[config.mk]
export PLATFORM = ihp-sg13g2
export DESIGN_NAME = boot_rom_loader
export DESIGN_NICKNAME = d
export VERILOG_FILES = /design/src/rtl/boot_rom_loader.sv
export SDC_FILE = /design/constraint.sdc
export NUM_CORES = 1
export LEC_CHECK = 0
export ABC_AREA = 1
export BUFFER_PORTS_ARGS = -buffer_cell sg13g2_buf_4
export CELL_PAD_IN_SITES_DETAIL_PLACEMENT = 0
export CELL_PAD_IN_SITES_GLOBAL_PLACEMENT = 2
export CORE_MARGIN = 20
export CORE_UTILIZATION = 40
export CTS_BUF_LIST = sg13g2_buf_4
export DETAILED_ROUTE_END_ITERATION = 7
export PLACE_DENSITY = 0.89
export SYNTH_ARGS = -nofsm -noshare
export SYNTH_HDL_FRONTEND = slang
export SYNTH_SLANG_ARGS = --single-unit
export TNS_END_PERCENT = 20
[constraint.sdc]
create_clock -name clk -period 5.7 [get_ports clk]
set_clock_uncertainty 0.15 [all_clocks]
set_input_delay 0 -clock clk [delete_from_list [all_inputs] [get_ports clk]]
set_output_delay 0 -clock clk [all_outputs]
set_load 0.03 [all_outputs]
[src/rtl/boot_rom_loader.sv]
// Copies a checksummed boot image from ROM into RAM after a start pulse.
// Latency: header at edge 1, payload word i written after edge i+2, result after edge len+2.
// No backpressure: one RAM write per cycle, start is ignored while busy.
module boot_rom_loader #(
    parameter logic [15:0] ROM_BASE  = 16'h0000,
    parameter logic [15:0] RAM_BASE  = 16'h0000,
    parameter logic [15:0] MAGIC     = 16'h82BF,
    parameter logic [15:0] MAX_WORDS = 16'h8000
) (
    input  logic        clk,
    input  logic        reset_n,
    input  logic        start,
    output logic [15:0] rom_address,
    input  logic [31:0] rom_data,
    output logic [15:0] ram_address,
    output logic [31:0] ram_data,
    output logic        ram_write,
    output logic        busy,
    output logic        done,
    output logic        error,
    output logic [15:0] loaded_words
);

    localparam logic [2:0] IDLE   = 3'd0;
    localparam logic [2:0] HEADER = 3'd1;
    localparam logic [2:0] COPY   = 3'd2;
    localparam logic [2:0] CHECK  = 3'd3;
    localparam logic [2:0] DONE   = 3'd4;
    localparam logic [2:0] ERROR  = 3'd5;

    logic [2:0]  state;
    logic [15:0] len;
    logic [31:0] sum;

    // Status flags are pure decodes of the state so they follow reset instantly.
    always_comb begin
        busy  = (state == HEADER) || (state == COPY) || (state == CHECK);
        done  = (state == DONE) || (state == ERROR);
        error = (state == ERROR);
    end

    // Load sequencer: header decode, payload streaming, checksum compare.
    always_ff @(posedge clk or negedge reset_n) begin
        if (!reset_n) begin
            state        <= IDLE;
            rom_address  <= ROM_BASE;
            ram_address  <= 16'h0000;
            ram_data     <= 32'h0000_0000;
            ram_write    <= 1'b0;
            loaded_words <= 16'h0000;
            len          <= 16'h0000;
            sum          <= 32'h0000_0000;
        end else begin
            // The write strobe is a single-cycle pulse per COPY sample.
            ram_write <= 1'b0;
            case (state)
                IDLE, DONE, ERROR: begin
                    if (start) begin
                        state        <= HEADER;
                        rom_address  <= ROM_BASE;
                        loaded_words <= 16'h0000;
                    end
                end
                HEADER: begin
                    len          <= rom_data[15:0];
                    sum          <= 32'h0000_0000;
                    loaded_words <= 16'h0000;
                    if ((rom_data[31:16] != MAGIC) || (rom_data[15:0] > MAX_WORDS)) begin
                        state <= ERROR;
                    end else begin
                        rom_address <= ROM_BASE + 16'd1;
                        // An empty image goes straight to the checksum word.
                        state       <= (rom_data[15:0] == 16'h0000) ? CHECK : COPY;
                    end
                end
                COPY: begin
                    sum          <= sum + rom_data;
                    ram_data     <= rom_data;
                    ram_address  <= RAM_BASE + loaded_words;
                    ram_write    <= 1'b1;
                    loaded_words <= loaded_words + 16'd1;
                    rom_address  <= rom_address + 16'd1;
                    // After the last payload word rom_address lands on the checksum.
                    if ((loaded_words + 16'd1) == len) begin
                        state <= CHECK;
                    end
                end
                CHECK: begin
                    state <= (rom_data == sum) ? DONE : ERROR;
                end
                default: begin
                    state <= IDLE;
                end
            endcase
        end
    end

endmodule

==> results of run 1 <==
[logic make-up after synthesis]
| logic type | count (synthesis) | synth area share, % |
|---|---|---|
| XOR/XNOR | 44 | 4.903 |
| AO/OA/AOI/OAI | 137 | 9.611 |
| flip-flops | 132 | 49.64 |
| multiplexers | 10 | 1.393 |
| AND/OR/NAND/NOR | 421 | 27.09 |
| buffers and inverters | 156 | 7.355 |
[cells in the mapped netlist, drive strengths merged]
library cell	n	area [µm²]
inv	132	776.6
a21oi	36	326.6
nor3	22	199.6
nand3	33	299.4
mux2	10	181.4
nand4	14	152.4
o21ai	98	889.1
nand3b	2	25.40
nor2	101	772.9
xnor2	30	435.5
nor4	8	87.09
and3	1	12.70
nor2b	13	117.9
and2	2	18.14
xor2	14	203.2
dfrbpq	132	6467
nand2b	11	127.0
nand2	214	1716
a21o	2	25.40
buf	24	181.4
a22oi	1	10.85
[path summary, 6_finish.rpt]
path                            cells after the start        endpoint            start
worst max-delay path                               28        state[0]  loaded_words[0]
worst min-delay path                                4          len[1]      rom_data[1]
worst max register to register                     28        state[0]  loaded_words[0]
worst min register to register                      2  ram_address[9]   ram_address[9]
max in group asynchronous                           8  ram_address[8]          reset_n
min in group asynchronous                           3  rom_address[9]          reset_n
[state kept, by name (all words and copies together), names as in the netlist]
name,flops
ram_address,16
len,16
loaded_words,16
rom_address,16
sum,32
state,3
ram_write,1
ram_data,32
[power groups by stage]
stage / logic [mW] / registers, mW / clock network, mW
floorplan: 0.196 / 1.45 / 0
global placement: 0.385 / 1.42 / 0
finish: 0.402 / 1.41 / 0.560
CTS: 0.408 / 1.41 / 0.569
global route: 0.447 / 1.42 / 0.613
detailed placement: 0.391 / 1.42 / 0
[worst register-to-register path: cells and delay by family (launching register included)]
family | cells | stage delay (ns)
xor+xnor | 2 | 0.26
compound gates | 1 | 0.14
simple gates | 13 | 1.25
buf+inv | 11 | 0.62
flops | 1 | 0.25
mux | 1 | 0.13
[area by class of cell]
cell class	count	area, µm²
Clock buffer	49	711.2
Multi-Input combinational cell	612	5601
Fill cell	1913	15720
Inverter	132	776.6
Timing Repair Buffer	207	2685
Sequential cell	132	6467
Clock inverter	4	21.77
[per-stage QoR]
step,worst slack [ns],instance area [µm²],utilization [%],total power [mW],hold WS [ns]
after global routing,2.455,16260,50.85,2.477,0.008719
after detailed placement,2.759,14940,46.72,1.813,0.03946
after global placement,2.753,14940,46.72,1.806,0.03530
after CTS,2.744,16260,50.85,2.387,0.005728
final,2.776,16260,50.85,2.370,0.04589
after floorplan,3.078,13030,-,1.641,-0.05299
[per-layer routing]
metal | GRT usage, % | routed length [µm] | vias to the layer above
Metal5 | 0 | 0 | -
Metal1 | - | - | 3422
Metal3 | 12.10 | 12170 | 46
Metal4 | 0 | 339 | 0
Metal2 | 18.86 | 14800 | 2834
[what timing repair did]
| action | CTS | global route |
|---|---|---|
| hold buffers | 36 | 0 |
| gates resized for setup | 0 | 0 |
| hold endpoints to repair | 93 | 0 |
==> results.sh, run 1 <==
export IMPL_syn_num_nets=935
export IMPL_slowest_stage="dfrbpq_1"
export IMPL_cts_root_buffer="buf_4"
export IMPL_hold_class="in -> reg"
export IMPL_outcome="finished, violations left"
export IMPL_p_per_area_nw_per_um2=145.7
export IMPL_dieArea_um2=48600
export IMPL_place_congestion=0.5039
export IMPL_power_leakage_nw=1072
export IMPL_hpwl_um=21630
export IMPL_setup_tns_ns=0
export IMPL_coreArea_um2=31980
export IMPL_fin_cells=1136
export IMPL_dp_cells=1047
export IMPL_fp_dieH_um=220.5
export IMPL_drv_fanout=1
export IMPL_comb_power_share_pct=17.0
export IMPL_regToRegSetupSlack_ns=2.78
export IMPL_path_delay_family="simple AND/OR/NAND/NOR gates"
export IMPL_avgViaCountPerCell=5.548
export IMPL_failed_checks="max-fanout violations"
export IMPL_layout_nets=1169
export IMPL_grt_usage_pct=7.556
export IMPL_max_cap_violations=0
export IMPL_yosysUniqueCellTypes=27
export IMPL_synth_area_per_cell_um2=14.47
export IMPL_slew_violations=0
export IMPL_drt_total_wl_um=27310
export IMPL_critical_path_buf_inv_count=11
export IMPL_start_util_pct=40.73
export IMPL_ir_drop_mv=1.885
export IMPL_crit_path_end_kind="register"
export IMPL_rows=47
export IMPL_dr_pass1_iters=4
export IMPL_synth_seq_cells=132
export IMPL_grt_pass1_wl_um=42570
export IMPL_diodes=0
export IMPL_cts_buffers=49
export IMPL_cp_data_required_time_ns=5.82
export IMPL_io_buffers=118
export IMPL_clk_pin_slew_ns=0.04
export IMPL_grt_pass1_vias=6578
export IMPL_yosysSeqAreaShare_pct=49.64
export IMPL_grt_max_degree=17
export IMPL_switchingPower_mw=0.5298
export IMPL_die_w_um=220.5
export IMPL_arrival_ns=3.04
export IMPL_criticalPathCategory="reg -> reg"
export IMPL_cts_tree="built"
export IMPL_cts_setup_buffers=0
export IMPL_max_stage_delay_ns=0.25
export IMPL_final_hold_viol_count=0
export IMPL_p_int_mw=1.839
export IMPL_relSlewSlack_pct=80.08
export IMPL_tightest_slew_ns=0.4994
export IMPL_min_period_ns=2.924
export IMPL_wl_per_cell_um=24.04
export IMPL_fin_crit_sh_pct=51.30
export IMPL_p_seq_share_pct=59.4
export IMPL_htree_num_levels=5
export IMPL_clk_path_buf_depth=3
export IMPL_final_common_cell="nand2_1"
export IMPL_clock_sinks=132
export IMPL_timing_fmax_ghz=0.3420
export IMPL_clock_latency_ns=0.39
export IMPL_drt_drc_violations_left=0
export IMPL_antenna_found_initial=0
export IMPL_area_growth_pct=24.85
export IMPL_initialDrtViolationCount=211
export IMPL_drive_above_1_share_pct=21.92
export IMPL_swShare_pct=22.35
export IMPL_ant_nets=0
export IMPL_cp_common_cell="inv_1"
export IMPL_most_common_layout_cells="169 x nand2_1, 167 x buf_4, 132 x dfrbpq_1"
export IMPL_ys_warn_count=1
export IMPL_io_pins=119
export IMPL_startpoint_type="register"
export IMPL_crit_fanout=6
export IMPL_pwr_share_clk_pct=23.6
export IMPL_synthesis_area_um2=13030
export IMPL_nWellTaps=0
export IMPL_setup_viol=0
export IMPL_dr_total_vias=6302
export IMPL_overflow=0
export IMPL_rsz0062_at_grt="no"
export IMPL_postSynthCellCount=900
(Power assumes the default switching activity.)
==> run 2, diff against run 1 <==
--- a/config.mk
+++ b/config.mk
@@ -10,10 +10,10 @@
 export CELL_PAD_IN_SITES_DETAIL_PLACEMENT = 0
 export CELL_PAD_IN_SITES_GLOBAL_PLACEMENT = 2
 export CORE_MARGIN = 20
-export CORE_UTILIZATION = 40
+export CORE_UTILIZATION = 37
 export CTS_BUF_LIST = sg13g2_buf_4
 export DETAILED_ROUTE_END_ITERATION = 7
-export PLACE_DENSITY = 0.89
+export PLACE_DENSITY = 0.83
 export SYNTH_ARGS = -nofsm -noshare
 export SYNTH_HDL_FRONTEND = slang
 export SYNTH_SLANG_ARGS = --single-unit
==> constraint.sdc (replaced) <==
create_clock -name clk -period 2.76 [get_ports clk]
set_clock_uncertainty 0.15 [all_clocks]
set_input_delay 0 -clock clk [delete_from_list [all_inputs] [get_ports clk]]
set_output_delay 0 -clock clk [all_outputs]
set_load 0.03 [all_outputs]
==> run 2 against run 1 <==
  * The run still ends with max-fanout violations unresolved
  * Clock power up 110%
  * Hold slack lost 0.027 ns
  * First-iteration DRC count is 8.1% higher
  * Setup slack worse by 2.7 ns
  * Register-to-register slack worse by 2.7 ns
  * Count of clock-buffer cells in the layout is the same
  * Sequential power grew 110%
  * Design area rose by 2.1%
  * Final cell count increased by 2.5%
  * Total power grew 110%
  * Critical path type unchanged
  * Highest routed layer unchanged
==> results.sh, run 2 (synthesized netlist as in run 1, its figures left out) <==
export IMPL_outcome="finished, violations left"
export IMPL_failed_checks="max-fanout violations"
export IMPL_avgViaCountPerCell=5.470
export IMPL_post_route_util_pct=48.89
export IMPL_rows=48
export IMPL_cts_buffers=49
export IMPL_max_stage_delay_ns=0.19
export IMPL_tightest_slew_ns=0.2584
export IMPL_fp_dieH_um=227.6
export IMPL_wl_per_cell_um=24.74
export IMPL_antenna_found_initial=0
export IMPL_max_cap_violations=0
export IMPL_most_common_layout_cells="167 x buf_4, 166 x nand2_1, 130 x dfrbpq_1"
export IMPL_hold_class="in -> reg"
export IMPL_cp_common_cell="nand2_2"
export IMPL_grt_max_degree=17
export IMPL_final_hold_viol_count=0
export IMPL_dp_cells=1051
export IMPL_fin_ws_ns=0.06502
export IMPL_comb_power_share_pct=17.5
export IMPL_io_pins=119
export IMPL_nWellTaps=0
export IMPL_fin_total_pwr_mw=4.932
export IMPL_min_period_ns=2.695
export IMPL_clk_path_buf_depth=3
export IMPL_drv_fanout=1
export IMPL_drive_above_1_share_pct=22.25
export IMPL_p_per_area_nw_per_um2=297.0
export IMPL_io_buffers=118
export IMPL_pwr_share_clk_pct=23.6
export IMPL_coreArea_um2=33970
export IMPL_grt_pass1_vias=6800
export IMPL_seq_area_um2=6470
export IMPL_metal2_length_um=15290
export IMPL_dr_total_vias=6367
export IMPL_crit_fanout=3
export IMPL_slew_violations=0
export IMPL_setup_tns_ns=0
export IMPL_multi_input_area_um2=5637
export IMPL_diodes=0
export IMPL_fin_area_um2=16610
export IMPL_cts_root_buffer="buf_4"
export IMPL_clk_pin_slew_ns=0.04
export IMPL_ant_nets=0
export IMPL_swShare_pct=22.51
export IMPL_overflow=0
export IMPL_area_growth_pct=27.48
export IMPL_top_regs="ram_data: 32 flops, sum: 32 flops"
export IMPL_dr_pass1_iters=6
export IMPL_start_util_pct=38.35
export IMPL_dp_slack_ns=-0.02762
export IMPL_routed_wl_metal4_um=173
export IMPL_ir_drop_mv=4.498
export IMPL_clock_sinks=132
export IMPL_switchingPower_mw=1.110
export IMPL_fin_cells=1164
export IMPL_place_congestion=0.4883
export IMPL_grt_usage_pct=7.495
export IMPL_layout_nets=1197
export IMPL_htree_num_levels=5
export IMPL_criticalPathCategory="reg -> reg"
export IMPL_power_leakage_nw=1172
export IMPL_fin_crit_sh_pct=97.64
export IMPL_hpwl_um=22240
export IMPL_drt_total_wl_um=28800
export IMPL_cts_tree="built"
export IMPL_crit_path_end_kind="register"
export IMPL_initialDrtViolationCount=228
export IMPL_die_w_um=227.6
export IMPL_final_common_cell="buf_4"
export IMPL_place_area_um2=14970
export IMPL_p_int_mw=3.821
export IMPL_drt_drc_violations_left=0
export IMPL_arrival_ns=2.82
export IMPL_setup_viol=0
export IMPL_startpoint_type="register"
export IMPL_dieArea_um2=51810
export IMPL_grt_pass1_wl_um=44810
export IMPL_slowest_stage="dfrbpq_2"
export IMPL_n_fill_cell=2081
export IMPL_wl_metal3_um=13340
export IMPL_rsz0062_at_grt="yes"
export IMPL_p_seq_share_pct=59.0
export IMPL_hold_slack_ns=0.01893
export IMPL_timing_fmax_ghz=0.3711
export IMPL_cp_data_required_time_ns=2.89
export IMPL_clock_latency_ns=0.39
export IMPL_relSlewSlack_pct=89.69
run 2: changes by cell type in the layout (fill, tap and decap cells not counted), sizes merged:
cell         before  now
buf             220  237
dlygate4sd3      36   47
run 2: final cells by class:
| class | count | share of cell area [%] |
|---|---|---|
| Clock inverter | 4 | 0.1311 |
| Multi-Input combinational cell | 612 | 33.95 |
| Sequential cell | 132 | 38.96 |
| Clock buffer | 49 | 4.283 |
| Inverter | 132 | 4.677 |
| Timing Repair Buffer | 235 | 18.00 |
run 2: layer usage:
layer | part of all wire (%) | GRT usage (%)
Metal5 | 0 | 0
Metal2 | 53 | 17.98
Metal4 | 0.60 | 0
Metal3 | 46 | 12.56
run 2: final timing paths:
| check | startpoint | to | slack, ns | cells past startpoint |
|---|---|---|---|---|
| min reg2reg | ram_address[2] | ram_address[2] | 0.14 | 2 |
| min | rom_data[31] | state[1] | 0.02 | 6 |
| max reg2reg | sum[0] | sum[30] | 0.07 | 35 |
| min in group asynchronous | reset_n | sum[30] | 0.22 | 3 |
| max in group asynchronous | reset_n | ram_address[11] | 1.57 | 5 |
| max | sum[0] | sum[30] | 0.07 | 35 |
run 2: timing repair:
item                                   CTS  global route
setup endpoints to repair                4             8
endpoints found under the hold margin  129             2
setup buffers                            2            11
hold buffers                            45             2
pin swaps                                3             5
gates resized for setup                  3             7
cloned                                   0             0
run 2: critical path, delay by kind of cell, from the launching register on:
kind             cells  cell delay, ns
flip-flops           1            0.19
AND/OR/NAND/NOR     34            2.07
AO/OA/AOI/OAI        1            0.14
run 2: power by group through the flow:
stage	Clock, mW	Combinational, mW	Sequential (mW)
finish	1.16	0.862	2.91
global route	1.28	0.959	2.93
CTS	1.18	0.873	2.91
detailed placement	0	0.821	2.94
global placement	0	0.818	2.94
floorplan	0	0.404	2.99
==> run 3, diff against run 2 <==
--- a/config.mk
+++ b/config.mk
@@ -5,15 +5,15 @@
 export SDC_FILE = /design/constraint.sdc
 export NUM_CORES = 1
 export LEC_CHECK = 0
-export ABC_AREA = 1
 export BUFFER_PORTS_ARGS = -buffer_cell sg13g2_buf_4
 export CELL_PAD_IN_SITES_DETAIL_PLACEMENT = 0
 export CELL_PAD_IN_SITES_GLOBAL_PLACEMENT = 2
+export CORE_ASPECT_RATIO = 0.6
 export CORE_MARGIN = 20
-export CORE_UTILIZATION = 37
+export CORE_UTILIZATION = 39
 export CTS_BUF_LIST = sg13g2_buf_4
 export DETAILED_ROUTE_END_ITERATION = 7
-export PLACE_DENSITY = 0.83
+export PLACE_DENSITY = 0.84
 export SYNTH_ARGS = -nofsm -noshare
 export SYNTH_HDL_FRONTEND = slang
 export SYNTH_SLANG_ARGS = --single-unit
==> run 3 against run 2 <==
  * The run still ends with max-fanout violations unresolved
  * Critical endpoint is now rom_address[5]
  * Setup slack better by 0.14 ns
  * Critical path depth is 22 lower
  * Non-clock buffer count is 11 higher
  * Count of clock-buffer cells in the layout stayed put
  * Area after synthesis is 16% higher
  * Design area is 8.1% higher
==> results.sh, run 3 <==
export IMPL_startpoint_type="primary input"
export IMPL_grt_max_degree=17
export IMPL_ant_nets=0
export IMPL_clock_sinks=132
export IMPL_start_util_pct=40.43
export IMPL_ys_top_cells_by_count="140 x o21ai_1, 132 x dfrbpq_1, 99 x buf_1"
export IMPL_fin_crit_sh_pct=92.73
export IMPL_multi_input_area_um2=7517
export IMPL_io_buffers=118
export IMPL_grt_pass1_vias=8001
export IMPL_swShare_pct=19.50
export IMPL_place_congestion=0.5125
export IMPL_p_per_area_nw_per_um2=247.9
export IMPL_area_growth_pct=18.59
export IMPL_worstSetupStartpoint="rom_data[18]"
export IMPL_dr_total_vias=7439
export IMPL_drt_drc_violations_left=0
export IMPL_antenna_found_initial=0
export IMPL_postSynthCellCount=1015
export IMPL_ir_drop_mv=2.840
export IMPL_die_w_um=294.3
export IMPL_yosysUniqueCellTypes=34
export IMPL_p_seq_share_pct=61.5
export IMPL_crit_path_end_kind="register"
export IMPL_setup_viol=0
export IMPL_pwr_share_clk_pct=26.4
export IMPL_fin_total_pwr_mw=4.448
export IMPL_most_common_layout_cells="167 x buf_4, 140 x o21ai_1, 132 x dfrbpq_1"
export IMPL_rows=39
export IMPL_cts_tree="built"
export IMPL_criticalPathCategory="in -> reg"
export IMPL_final_common_cell="buf_4"
export IMPL_yosysMostFrequentCell="o21ai_1"
export IMPL_cts_setup_buffers=0
export IMPL_clk_pin_slew_ns=0.04
export IMPL_layout_nets=1234
export IMPL_final_hold_viol_count=0
export IMPL_min_period_ns=2.559
export IMPL_relSlewSlack_pct=85.81
export IMPL_drt_total_wl_um=33950
export IMPL_regToRegSetupSlack_ns=0.45
export IMPL_io_pins=119
export IMPL_synth_seq_cells=132
export IMPL_htree_num_levels=5
export IMPL_timing_fmax_ghz=0.3907
export IMPL_diodes=0
export IMPL_reg2reg_depth=11
export IMPL_avgViaCountPerCell=6.194
export IMPL_arrival_ns=2.69
export IMPL_rr_endpoint="sum[31]"
export IMPL_regToRegStartpoint="sum[0]"
export IMPL_synthesis_area_um2=15130
export IMPL_syn_num_nets=1050
export IMPL_clock_latency_ns=0.40
export IMPL_grt_usage_pct=7.965
export IMPL_grt_pass1_wl_um=52710
export IMPL_clk_path_buf_depth=3
export IMPL_power_leakage_nw=1321
export IMPL_top_regs="ram_data: 32 flops, sum: 32 flops"
export IMPL_hpwl_um=26470
export IMPL_max_cap_violations=0
export IMPL_drive_above_1_share_pct=15.07
export IMPL_outcome="finished, violations left"
export IMPL_hold_class="in -> reg"
export IMPL_wl_per_cell_um=28.27
export IMPL_ys_warn_count=1
export IMPL_dieArea_um2=56680
export IMPL_yosys_top_cells_area="dfrbpq_1 43%, o21ai_1 8.4%, mux2_1 6.7%, buf_1 4.7%, nand2_1 4.7%"
export IMPL_synth_area_per_cell_um2=14.91
export IMPL_dr_pass1_iters=5
export IMPL_tightest_slew_ns=0.3557
export IMPL_n_fill_cell=2231
export IMPL_drv_fanout=1
export IMPL_slew_violations=0
export IMPL_dp_slack_ns=0.4744
export IMPL_crit_fanout=7
export IMPL_seq_area_um2=6467
export IMPL_fp_dieH_um=192.6
export IMPL_initialDrtViolationCount=275
export IMPL_yosysSeqAreaShare_pct=42.73
export IMPL_failed_checks="max-fanout violations"
export IMPL_setup_tns_ns=0
export IMPL_fin_ws_ns=0.2007
export IMPL_rsz0062_at_grt="no"
export IMPL_fin_area_um2=17950
export IMPL_synthFlopType="dfrbpq_1"
export IMPL_switchingPower_mw=0.8674
export IMPL_hold_slack_ns=0.05128
export IMPL_cts_buffers=49
export IMPL_cp_data_required_time_ns=2.89
export IMPL_cts_resized_gates=0
export IMPL_p_int_mw=3.580
export IMPL_cts_root_buffer="buf_4"
export IMPL_comb_power_share_pct=12.1
export IMPL_min_to="len[5]"
export IMPL_synth_top_area_share_pct=42.73
export IMPL_hold_depth=3
export IMPL_overflow=0
export IMPL_yosysTopAreaCell="dfrbpq_1"
export IMPL_nWellTaps=0
export IMPL_place_area_um2=16580
export IMPL_min_delay_start="rom_data[5]"
export IMPL_coreArea_um2=37430
run 3: cell families after synthesis:
kind of cell	share of synthesized area, %
buffers and inverters	7.601
AND/OR/NAND/NOR	21.23
multiplexers	6.714
AO/OA/AOI/OAI	16.06
flip-flops	42.73
XOR/XNOR	5.659
run 3: area by class of cell:
cell class                 instances  area share, %
inverter                          43          1.304
sequential                       132          36.03
timing repair buffer             246          16.70
clock inverter                     4         0.1213
clock buffer                      49          3.963
multi-input combinational        727          41.88
run 3: worst max-delay path, cell delays in order:
cell	delay, ns
dlygate4sd3_1	0.35
buf_4	0.10
buf_1	0.14
nand4_1	0.13
dlygate4sd3_1	0.42
nor3_1	0.23
dlygate4sd3_1	0.47
nand2_1	0.11
a21o_1	0.22
buf_1	0.18
buf_1	0.16
o21ai_1	0.12
o21ai_1	0.05
run 3: how the worst max path moves through the flow:
stage / endpoint / slack [ns]
after floorplan: state[0] / 0.54
after global placement: sum[31] / 0.53
after detailed placement: sum[23] / 0.47
after CTS: rom_address[5] / 0.26
after global routing: rom_address[14] / 0.06
final: rom_address[5] / 0.20
run 3: layer usage:
metal   global-route usage (%)  wire length [µm]
Metal2                   15.96             15390
Metal3                   15.81             18220
Metal4                       0               341
Metal5                       0                 0
run 3: power groups by stage:
stage | clock network, mW | registers, mW | logic [mW]
2_1_floorplan | 0 | 2.75 | 0.323
3_3_place_gp | 0 | 2.76 | 0.500
3_5_place_dp | 0 | 2.76 | 0.505
4_1_cts | 1.18 | 2.74 | 0.541
5_1_grt | 1.28 | 2.74 | 0.594
6_report | 1.17 | 2.73 | 0.540
run 3: timing repair:
action | in CTS | in global routing
hold buffers | 37 | 2
hold endpoints to repair | 111 | 2
setup endpoints to repair | 0 | 0
run 3: through the flow:
stage               utilization [%]  cells
detailed placement            44.29   1109
finish                        47.95   1201
global route                  47.95   1201
floorplan                         -   1015
CTS                           47.86   1199
global placement              44.29   1109
